### src/rtl/game_flow_if.sv
// game_flow_if: game-logic bundle; master drives frame_clk/keycode/hit/enemy_kill/layer_*, slave drives state flags/lives/score/level/enemy_alive/color_data
interface game_flow_if #(
  parameter int NUM_ENEMIES = 8,
  parameter int NUM_LAYERS = 4
);
  logic frame_clk;
  logic [7:0] keycode;
  logic hit;
  logic [NUM_ENEMIES-1:0] enemy_kill;
  logic [NUM_LAYERS-1:0] layer_valid;
  logic [24*NUM_LAYERS-1:0] layer_data;
  logic start;
  logic play;
  logic dying;
  logic gameover;
  logic [2:0] lives;
  logic [15:0] score;
  logic [3:0] level;
  logic [NUM_ENEMIES-1:0] enemy_alive;
  logic [23:0] color_data;
  modport master (
    output frame_clk, keycode, hit, enemy_kill, layer_valid, layer_data,
    input start, play, dying, gameover, lives, score, level, enemy_alive, color_data
  );
  modport slave (
    input frame_clk, keycode, hit, enemy_kill, layer_valid, layer_data,
    output start, play, dying, gameover, lives, score, level, enemy_alive, color_data
  );
endinterface

### src/rtl/game_flow_ctrl.sv
// game_flow_ctrl: start/play/dying/gameover flow with lives, saturating score, waves and registered layer colour mux; ports clk, rst_n (async active-low), g (game_flow_if.slave)
module game_flow_ctrl #(
  parameter int NUM_ENEMIES = 8,
  parameter int NUM_LAYERS = 4,
  parameter int START_LIVES = 3,
  parameter int DEATH_FRAMES = 90,
  parameter logic [7:0] KEY_START = 8'h28
) (
  input logic clk,
  input logic rst_n,
  game_flow_if.slave g
);
  typedef enum logic [1:0] {S_START, S_PLAY, S_DYING, S_OVER} state_t;
  state_t state;
  logic fc_d;
  logic fc_dd;
  logic key_last;
  logic primed;
  logic tick;
  logic key_ev;
  logic [7:0] death_cnt;
  logic [NUM_ENEMIES-1:0] kill;
  logic [5:0] kill_cnt;
  logic [16:0] kill_sum;
  logic [16:0] bonus_sum;
  logic [NUM_LAYERS-1:0] vis;
  logic [23:0] mux_color;
  assign tick = fc_d & ~fc_dd;
  // primed stays low for the first cycle after reset so a key held through release is not a press
  assign key_ev = primed & (g.keycode == KEY_START) & ~key_last;
  assign kill = g.enemy_kill & g.enemy_alive;
  assign kill_sum = {1'b0, g.score} + 17'(kill_cnt) * 17'd10;
  assign bonus_sum = {1'b0, g.score} + 17'd100;
  assign vis = g.layer_valid & ~NUM_LAYERS'(state == S_DYING);
  assign g.start = state == S_START;
  assign g.play = state == S_PLAY;
  assign g.dying = state == S_DYING;
  assign g.gameover = state == S_OVER;
  always_comb begin
    kill_cnt = '0;
    for (int i = 0; i < NUM_ENEMIES; i++) kill_cnt = kill_cnt + 6'(kill[i]);
  end
  always_comb begin
    mux_color = 24'h200000;
    for (int i = NUM_LAYERS - 1; i >= 0; i--) mux_color = vis[i] ? g.layer_data[24*i +: 24] : mux_color;
  end
  always_ff @(posedge clk or negedge rst_n) begin
    if (!rst_n) begin
      state <= S_START;
      g.lives <= '0;
      g.score <= '0;
      g.level <= '0;
      g.enemy_alive <= '0;
      g.color_data <= '0;
      death_cnt <= '0;
      fc_d <= 1'b0;
      fc_dd <= 1'b0;
      key_last <= 1'b0;
      primed <= 1'b0;
    end else begin
      fc_d <= g.frame_clk;
      fc_dd <= fc_d;
      key_last <= g.keycode == KEY_START;
      primed <= 1'b1;
      g.color_data <= state == S_OVER ? 24'h505050 : mux_color;
      case (state)
        S_START:
          if (key_ev) begin
            state <= S_PLAY;
            g.lives <= 3'(START_LIVES);
            g.score <= '0;
            g.level <= '0;
            g.enemy_alive <= '1;
          end
        S_PLAY: begin
          if (g.enemy_alive == '0) begin
            g.enemy_alive <= '1;
            g.level <= g.level + 4'd1;
            g.score <= bonus_sum[16] ? 16'hFFFF : bonus_sum[15:0];
          end else begin
            g.enemy_alive <= g.enemy_alive & ~kill;
            g.score <= kill_sum[16] ? 16'hFFFF : kill_sum[15:0];
          end
          if (g.hit) begin
            state <= S_DYING;
            g.lives <= g.lives - 3'(g.lives != 3'd0);
            death_cnt <= 8'(DEATH_FRAMES);
          end
        end
        S_DYING:
          if (tick) begin
            death_cnt <= death_cnt - 8'(death_cnt != 8'd0);
            if (death_cnt <= 8'd1) state <= g.lives != 3'd0 ? S_PLAY : S_OVER;
          end
        default:
          if (key_ev) state <= S_START;
      endcase
    end
  end
endmodule

### src/flat_wrapper.sv
// flat-port wrapper written by rule: the top's interface ports become plain ports
module game_flow_ctrl_flat 
#(
  parameter int NUM_ENEMIES = 8,
  parameter int NUM_LAYERS = 4,
  parameter int START_LIVES = 3,
  parameter int DEATH_FRAMES = 90,
  parameter logic [7:0] KEY_START = 8'h28
)
  (clk, rst_n, g_frame_clk, g_keycode, g_hit, g_enemy_kill, g_layer_valid, g_layer_data, g_start, g_play, g_dying, g_gameover, g_lives, g_score, g_level, g_enemy_alive, g_color_data);
  game_flow_if #(.NUM_ENEMIES(NUM_ENEMIES), .NUM_LAYERS(NUM_LAYERS)) g_i ();
  input logic clk;
  input logic rst_n;
  input wire logic [$bits(g_i.frame_clk)-1:0] g_frame_clk;
  input wire logic [$bits(g_i.keycode)-1:0] g_keycode;
  input wire logic [$bits(g_i.hit)-1:0] g_hit;
  input wire logic [$bits(g_i.enemy_kill)-1:0] g_enemy_kill;
  input wire logic [$bits(g_i.layer_valid)-1:0] g_layer_valid;
  input wire logic [$bits(g_i.layer_data)-1:0] g_layer_data;
  output wire logic [$bits(g_i.start)-1:0] g_start;
  output wire logic [$bits(g_i.play)-1:0] g_play;
  output wire logic [$bits(g_i.dying)-1:0] g_dying;
  output wire logic [$bits(g_i.gameover)-1:0] g_gameover;
  output wire logic [$bits(g_i.lives)-1:0] g_lives;
  output wire logic [$bits(g_i.score)-1:0] g_score;
  output wire logic [$bits(g_i.level)-1:0] g_level;
  output wire logic [$bits(g_i.enemy_alive)-1:0] g_enemy_alive;
  output wire logic [$bits(g_i.color_data)-1:0] g_color_data;
  assign g_i.frame_clk = g_frame_clk;
  assign g_i.keycode = g_keycode;
  assign g_i.hit = g_hit;
  assign g_i.enemy_kill = g_enemy_kill;
  assign g_i.layer_valid = g_layer_valid;
  assign g_i.layer_data = g_layer_data;
  assign g_start = g_i.start;
  assign g_play = g_i.play;
  assign g_dying = g_i.dying;
  assign g_gameover = g_i.gameover;
  assign g_lives = g_i.lives;
  assign g_score = g_i.score;
  assign g_level = g_i.level;
  assign g_enemy_alive = g_i.enemy_alive;
  assign g_color_data = g_i.color_data;
  game_flow_ctrl #(.NUM_ENEMIES(NUM_ENEMIES), .NUM_LAYERS(NUM_LAYERS), .START_LIVES(START_LIVES), .DEATH_FRAMES(DEATH_FRAMES), .KEY_START(KEY_START)) u_core (.clk(clk), .rst_n(rst_n), .g(g_i));
endmodule
### config.mk
export PLATFORM = asap7
export DESIGN_NAME = game_flow_ctrl_flat
export DESIGN_NICKNAME = d
export VERILOG_FILES = /design/src/rtl/game_flow_if.sv /design/src/rtl/game_flow_ctrl.sv /design/src/flat_wrapper.sv
export SDC_FILE = /design/constraint.sdc
export NUM_CORES = 1
export LEC_CHECK = 0
export BUFFER_PORTS_ARGS = -buffer_cell BUFx2_ASAP7_75t_R
export CORE_MARGIN = 1.2
export CORE_UTILIZATION = 45
export CORNER = TC
export DETAILED_ROUTE_END_ITERATION = 16
export GPL_ROUTABILITY_DRIVEN = 0
export PLACE_DENSITY = 0.74
export RECOVER_POWER = 25
export SLEW_MARGIN = 10
export SYNTH_ARGS = -nofsm -noshare
export SYNTH_HDL_FRONTEND = slang
export SYNTH_SLANG_ARGS = --single-unit
export TNS_END_PERCENT = 5
### constraint.sdc
# times in ps, capacitances in fF
create_clock -name clk -period 674 [get_ports clk]
set_input_delay 33.7 -clock clk [delete_from_list [all_inputs] [get_ports clk]]
set_output_delay 33.7 -clock clk [all_outputs]
set_load 1 [all_outputs]
==> qor.txt, run 1 <==
Die height - 15.5 µm
Yosys top cell by area - DFFASRHQNx1
Largest net degree at the start of global routing - 70
VDD IR max - 3.12 mV
Startpoint types - register
Share of the synthesized area in the top cell type - 33.8%
#FFs+latches synth - 69
Vias in the first global route - 6449
Max_slew headroom - -0.838%
Synth Cell Area - 77.3 µm²
Worst-margin pin slew - 323 ps
CP Class - register to register
Distinct cells, synth - 43
Final number of setup-violating endpoints - 12
Worst-path fanout max - 4
Routed WL - 1940 µm
CTS H-Tree Depth - 3
Final min period - 688 ps
Post-DR wirelength/cell - 1.98 µm
Max Buffers Root-to-Sink - 2
Syn avg cell area - 0.131 µm²
Max-slew violation count - 15
Fillcell total - 876
Synth warnings - 1
Post-route setup slack - -14.3 ps
RSZ-0062 raised after global routing - true
Ranking of synthesized cells by area - DFFASRHQNx1 34%, AO221x1 7.4%, AO21x1 5.7%
GRT Total Usage - 9.58%
# DRC - 0
Site Rows - 47
Initial core utilization - 46.8%
Failing checks - slew limit, setup timing
# diodes - 0
CP Data Arrival Time - 747 ps
Register area share after synthesis - 33.8%
Reg clk slew, reported paths - 25 ps
Hold_ws - 3.07 ps
GR Overflow Total - 0
Final Hold Vio Count - 0
Top_reg_cell synth - DFFASRHQNx1
Fmax - 1450 MHz
Number of routed nets with antenna violations - 0
Gate Count Post-Synth - 590
Setup Skew - 4.42 ps
Vias per cell - 6.92
Ports - 179
Pwr/cell area - 8830 nW/µm²
Port Buffer Count - 178
Post-synth ARST share - 100%
Pre-CTS setup slack - -32.4 ps
Die area - 240 µm²
Total CTS buffers - 9
Tcrit/Tclk final - 102%
DPL Wire Length - 1560 µm
Share of cells above drive strength 1 - 48.4%
Max Cap Viol - 0
Clk Latency, worst-skew pair - 64 ps
DR pass1 iterations - 4
LEAKAGE - 76.3 nW
Clock sink count - 69
Final nets - 1002
Status - finished, violations left
Final design utilization - 61.3%
Worst Path Required - 733 ps
First-pass GRT wire length - 3060 µm
CTS tree - done
Worst Hold Class - input pin to register
Root Buffer - BUFx4
Vias - 6756
Die Wd - 15.5 µm
Total negative setup slack - -98.8 ps
CP Capture Type - register
Area Overhead vs Synth - 30.9%
Core Area - 165 µm²
DRT iter0 DRCs - 159
==> area by class of cell <==
| class | count | area [µm²] | share of cell area, % |
|---|---|---|---|
| Sequential cell | 69 | 26.2 | 25.8 |
| Clock inverter | 5 | 0.685 | 0.677 |
| Inverter | 82 | 3.72 | 3.67 |
| Multi-Input combinational cell | 402 | 44.8 | 44.3 |
| Tie cell | 70 | 3.06 | 3.03 |
| Tap cell | 94 | 2.74 | 2.71 |
| Clock buffer | 11 | 1.33 | 1.31 |
| Timing Repair Buffer | 244 | 18.7 | 18.5 |
==> final timing paths <==
check / slack, ps / from / endpoint / cells after the start
max in group asynchronous: 564 / rst_n / u_core.g.color_data[22] / 2
setup reg to reg: -14 / u_core.g.enemy_alive[0] / u_core.g.score[13] / 20
setup / recovery: -14 / u_core.g.enemy_alive[0] / u_core.g.score[13] / 20
hold reg to reg: 56 / u_core.fc_d / u_core.fc_dd / 1
min in group asynchronous: 30 / rst_n / u_core.g.score[1] / 2
hold / removal: 3 / g_layer_data[3] / u_core.g.color_data[3] / 3
==> layout by cell type, fill, tap and decap left out, types with 3 or more instances in the layout <==
cell type,count
AO31x2,5
BUFx4,9
AO211x2,4
AO32x1,4
AND2x4,3
BUFx2,197
OR4x1,10
NOR2x1,12
NAND2x1,36
AND5x1,3
BUFx6f,4
FAx1,4
AO221x1,39
BUFx3,43
INVx1,74
OAI21x1,10
OA31x2,3
XNOR2x2,14
AO21x1,50
OA211x2,34
AND3x1,17
INVx2,7
TIEHIx1,70
OR2x2,15
XOR2x2,3
OR3x1,33
AND2x2,46
DFFASRHQNx1,69
NAND3x1,4
AND4x1,10
OA21x2,21
OA22x2,4
==> metal layers <==
metal / wire length, µm / up-vias / GRT usage (%)
M7: 0 / - / 0
M6: 0 / 0 / 0
M5: 63 / 2 / 2.74
M4: 302 / 66 / 5.51
M3: 927 / 507 / 19.1
M2: 643 / 3587 / 19.5
M1: - / 2594 / -
==> stage by stage <==
step           instance area, µm²  std cells  total power, mW
3_3_place_gp                 96.9        936            0.778
6_report                      101        977            0.894
4_1_cts                       101        975            0.892
5_1_grt                       101        977            0.929
2_1_floorplan                80.4        659            0.654
3_5_place_dp                 96.9        936            0.787
==> report_power, final <==
part	internal [mW]	switching, mW
logic	0.322	0.269
clock network	0.0406	0.0486
registers	0.170	0.0429
==> cell usage after synthesis, types with 10 or more instances <==
cell and count:
OR4x1 10, AO221x1 39, XNOR2x2 14, OAI21x1 10
OR3x1 33, AND3x1 17, AO21x1 50, AND2x2 46
NAND2x1 36, OA21x2 20, OR2x2 16, OA211x2 34
NOR2x1 12, INVx1 76, AND4x1 10, DFFASRHQNx1 69
BUFx2 31
==> flip-flops by register name, indices dropped and copies added (netlist names) <==
register and cells:
u_core.state 2, u_core.fc_dd 1, u_core.g.score 16, u_core.g.level 4, u_core.primed 1, u_core.g.lives 3
u_core.fc_d 1, u_core.g.enemy_alive 8, u_core.death_cnt 8, u_core.key_last 1, u_core.g.color_data 24
==> critical path: stages, from the launching register on <==
cell and delay [ps]:
DFFASRHQNx1 63, INVx1 17, AND2x2 24, XNOR2x2 38
FAx1 63, FAx1 58, INVx1 19, FAx1 26
XOR2x2 35, OR3x1 32, NAND2x1 22, FAx1 28
AND2x2 33, AO31x2 21, AO211x2 23, MAJx2 29
AND2x4 21, OA21x2 29, OR4x1 37, AO221x1 28
OA211x2 35
==> what timing repair did <==
| action | CTS | global route |
|---|---|---|
| resized for setup | 5 | 1 |
| endpoints found under the setup margin | 13 | 14 |
| hold buffers | 18 | 0 |
| pin swaps | 13 | 10 |
| setup buffers | 4 | 2 |
| endpoints found under the hold margin | 16 | 0 |
| gates cloned | 1 | 0 |
==> cells by family (layout without fill, tap and decap cells) <==
family / after synthesis / count (layout) / synth area share (%)
other cells: 1 / 70 / 0.0566
fa+ha+maj: 6 / 6 / 1.40
compound gates: 181 / 182 / 28.7
flops: 69 / 69 / 33.8
buf+inv: 119 / 342 / 8.64
simple gates: 196 / 196 / 23.6
xor+xnor: 18 / 18 / 3.75
Note: power is estimated with default switching activity, not from simulation.
==> inputs of run 2 (changes only) <==
--- a/config.mk
+++ b/config.mk
@@ -8,9 +8,8 @@
 export BUFFER_PORTS_ARGS = -buffer_cell BUFx2_ASAP7_75t_R
 export CORE_MARGIN = 1.2
-export CORE_UTILIZATION = 45
+export CORE_UTILIZATION = 34
 export CORNER = TC
 export DETAILED_ROUTE_END_ITERATION = 16
 export GPL_ROUTABILITY_DRIVEN = 0
-export PLACE_DENSITY = 0.74
 export RECOVER_POWER = 25
 export SLEW_MARGIN = 10
==> constraint.sdc (replaced) <==
# times in ps, capacitances in fF
create_clock -name clk -period 674 [get_ports clk]
set_input_delay 33.7 -clock clk [delete_from_list [all_inputs] [get_ports clk]]
set_output_delay 33.7 -clock clk [all_outputs]
set_load 5 [all_outputs]
==> run 2 against run 1 <==
Compared with the run above: the flow still finishes with violations (slew limit, setup timing); worst setup slack worse by 13 ps; utilization is 15 points lower; cell count is 3.9% higher; sequential share of layout area is 0.45 points lower.
==> qor.txt, run 2 (synthesis results as in run 1) <==
Share of cells above drive strength 1 - 49.7% (+1.4 points)
Top reg by flops - u_core.g.color_data
Die Wd - 17.5 µm (+13%)
Max-slew violation count - 16 (+1)
Flop pwr share - 22.3% (-1.5 points)
Regs by FF count - u_core.g.color_data: 24 flops, u_core.g.score: 16 flops
CP Class - register to register
Die height - 17.5 µm (+13%)
Number of routed nets with antenna violations - 0 (unchanged)
Worst-margin pin slew - 324 ps (+1.28 ps)
Max Cap Viol - 0 (unchanged)
Core Area - 223 µm² (+35%)
Part of the power in combinational logic - 68.9% (+2.7 points)
Largest net degree at the start of global routing - 70 (unchanged)
Failing checks - slew limit, setup timing
Area Overhead vs Synth - 33.2%
Min-Delay Path Depth - 3 (unchanged)
Fmax - 1430 MHz (-1.9%)
Vias per cell - 6.61 (-4.5%)
Ports - 179 (unchanged)
Worst R2R Start - u_core.g.enemy_alive[0]
Routed wire length on M3 - 909 µm (-1.9%)
CP Data Arrival Time - 762 ps (+15 ps)
Port Buffer Count - 178 (unchanged)
Clock power share - 8.8% (-1.2 points)
RSZ-0062 raised after global routing - true
M4 Wirelength - 248 µm (-18%)
WL M2 - 741 µm (+15%)
Switching pwr - 0.427 mW (+18%)
Post-DR wirelength/cell - 1.92 µm (-3.1%)
Setup Skew - 5.22 ps (+0.799 ps)
Routed WL - 1950 µm (+0.62%)
GRT Total Usage - 7.80% (-1.8 points)
R2r worst-path depth - 20 (unchanged)
Initial core utilization - 34.7% (-12 points)
Vias in the first global route - 6393 (-0.87%)
Site Rows - 55 (+17%)
DPL Wire Length - 1530 µm (-2.0%)
Hold_sp - g_layer_data[0]
Worst reg2reg endpoint - u_core.g.score[13]
Post-route setup slack - -27.5 ps (-13.2 ps)
Max Buffers Root-to-Sink - 2 (unchanged)
Pwr/cell area - 9250 nW/µm² (+4.7%)
Worst Hold Endpoint - u_core.g.color_data[0]
Die area - 306 µm² (+27%)
CTS tree - done
Max_slew headroom - -1.24% (-0.40 points)
Final number of setup-violating endpoints - 13 (+1)
Final min period - 701 ps (+13.2 ps)
CP Capture Type - register
Status - finished, violations left
R2R setup slack - -27 ps (-13 ps)
Reg clk slew, reported paths - 27 ps (+2 ps)
CTS H-Tree Depth - 3 (unchanged)
Most frequent cells in the layout - 217 x BUFx2, 73 x INVx1, 70 x TIEHIx1
First-pass GRT wire length - 3130 µm (+2.3%)
GR Overflow Total - 0 (unchanged)
Pre-CTS setup slack - -40.2 ps (-7.82 ps)
Max FFs per register - 24 (unchanged)
Worst Path Required - 735 ps (+2 ps)
Final nets - 1024 (+2.2%)
LEAKAGE - 77.6 nW (+1.8%)
DR pass1 iterations - 4 (unchanged)
Tcrit/Tclk final - 104% (+2.0 points)
Fillcell total - 1193 (+36%)
Total CTS buffers - 9 (unchanged)
DRT iter0 DRCs - 169 (+6.3%)
Worst Hold Class - input pin to register
Vias - 6706 (-0.74%)
Clock sink count - 69 (unchanged)
VDD IR max - 3.54 mV (+14%)
Worst-path fanout max - 5 (+1)
Net Sw Frac - 44.8% (+4.4 points)
Final Hold Vio Count - 0 (unchanged)
# DRC - 0 (unchanged)
Startpoint types - register
Commonest non-fill, non-tap cell in the layout - BUFx2
# diodes - 0 (unchanged)
P_int - 0.526 mW (-1.3%)
Root Buffer - BUFx4
Clk Latency, worst-skew pair - 66 ps (+2 ps)
Total negative setup slack - -200 ps (-102 ps)
-- run 2: cell types whose count changed in the layout (fill, tap and decap cells not counted), moves of 2 or more --
| cell | previous run | this run |
|---|---|---|
| BUFx2 | 197 | 217 |
| BUFx3 | 43 | 47 |
| AND2x2 | 46 | 44 |
| AND2x4 | 3 | 5 |
| BUFx10 | 2 | 0 |
| BUFx6f | 4 | 2 |
| INVx5 | 2 | 0 |
-- run 2: critical path, cell delays in order (launching register included) --
cell,delay [ps]
DFFASRHQNx1,69
INVx2,14
AND2x4,20
XNOR2x2,35
FAx1,63
FAx1,65
INVx1,20
FAx1,28
XOR2x2,36
OR3x1,33
NAND2x1,22
FAx1,31
AND2x2,32
AO31x2,21
AO211x2,23
MAJx2,29
AND2x4,21
OA21x2,31
OR4x1,39
AO221x1,28
OA211x2,36
-- run 2: final cells by class --
cell class                 count  area, µm²  area share (%)
clock inverter                 7      0.904           0.878
tap                          110       3.21            3.11
clock buffer                   9      0.919           0.892
sequential                    69       26.2            25.4
inverter                      82       3.73            3.62
multi-input combinational    402       44.8            43.5
timing repair buffer         266       20.2            19.6
tie                           70       3.06            2.97
-- run 2: metrics by stage --
stage / hold WS (ps) / utilization (%) / power, mW / area [µm²] / cells
after floorplan: 12.5 / - / 0.721 / 80.6 / 659
after global placement: 39.3 / 44.0 / 0.861 / 98.0 / 958
after detailed placement: 39.3 / 44.0 / 0.863 / 98.0 / 958
after CTS: 0.0289 / 45.9 / 0.958 / 102 / 1006
after global routing: 0.0157 / 46.2 / 0.994 / 103 / 1015
final: 3.87 / 46.2 / 0.953 / 103 / 1015
-- run 2: how the worst max path moves through the flow --
| stage | from | slack [ps] | endpoint | cells after the start |
|---|---|---|---|---|
| 2_1_floorplan | u_core.g.enemy_alive[1] | -66 | u_core.g.score[14] | 22 |
| 3_3_place_gp | u_core.g.enemy_alive[1] | -26 | u_core.g.score[13] | 20 |
| 3_5_place_dp | u_core.g.enemy_alive[0] | -40 | u_core.g.score[7] | 21 |
| 4_1_cts | u_core.g.enemy_alive[0] | -28 | u_core.g.score[13] | 20 |
| 5_1_grt | u_core.g.enemy_alive[0] | -52 | u_core.g.score[7] | 21 |
| 6_report | u_core.g.enemy_alive[0] | -27 | u_core.g.score[13] | 20 |
-- run 2: layer usage --
layer | vias to the layer above | track usage, % | share of wire (%)
M5 | 0 | 1.68 | 2.6
M6 | 0 | 0 | 0
M4 | 63 | 4.75 | 13
M2 | 3606 | 16.8 | 38
M7 | - | 0 | 0
M3 | 399 | 15.1 | 47
M1 | 2638 | - | -
-- run 2: power by group through the flow --
stage          Clock, mW  Combinational (mW)  Sequential [mW]
2_1_floorplan          0               0.523            0.198
5_1_grt           0.0903               0.687            0.216
4_1_cts           0.0860               0.659            0.213
3_3_place_gp           0               0.646            0.216
6_report          0.0836               0.656            0.213
3_5_place_dp           0               0.647            0.216
-- run 2: what timing repair did --
action,in CTS,in global routing
gates cloned,1,0
endpoints found under the setup margin,14,14
hold buffers,29,9
setup buffers,2,0
hold endpoints to repair,25,9
pin swaps,10,1
gates resized for setup,4,0
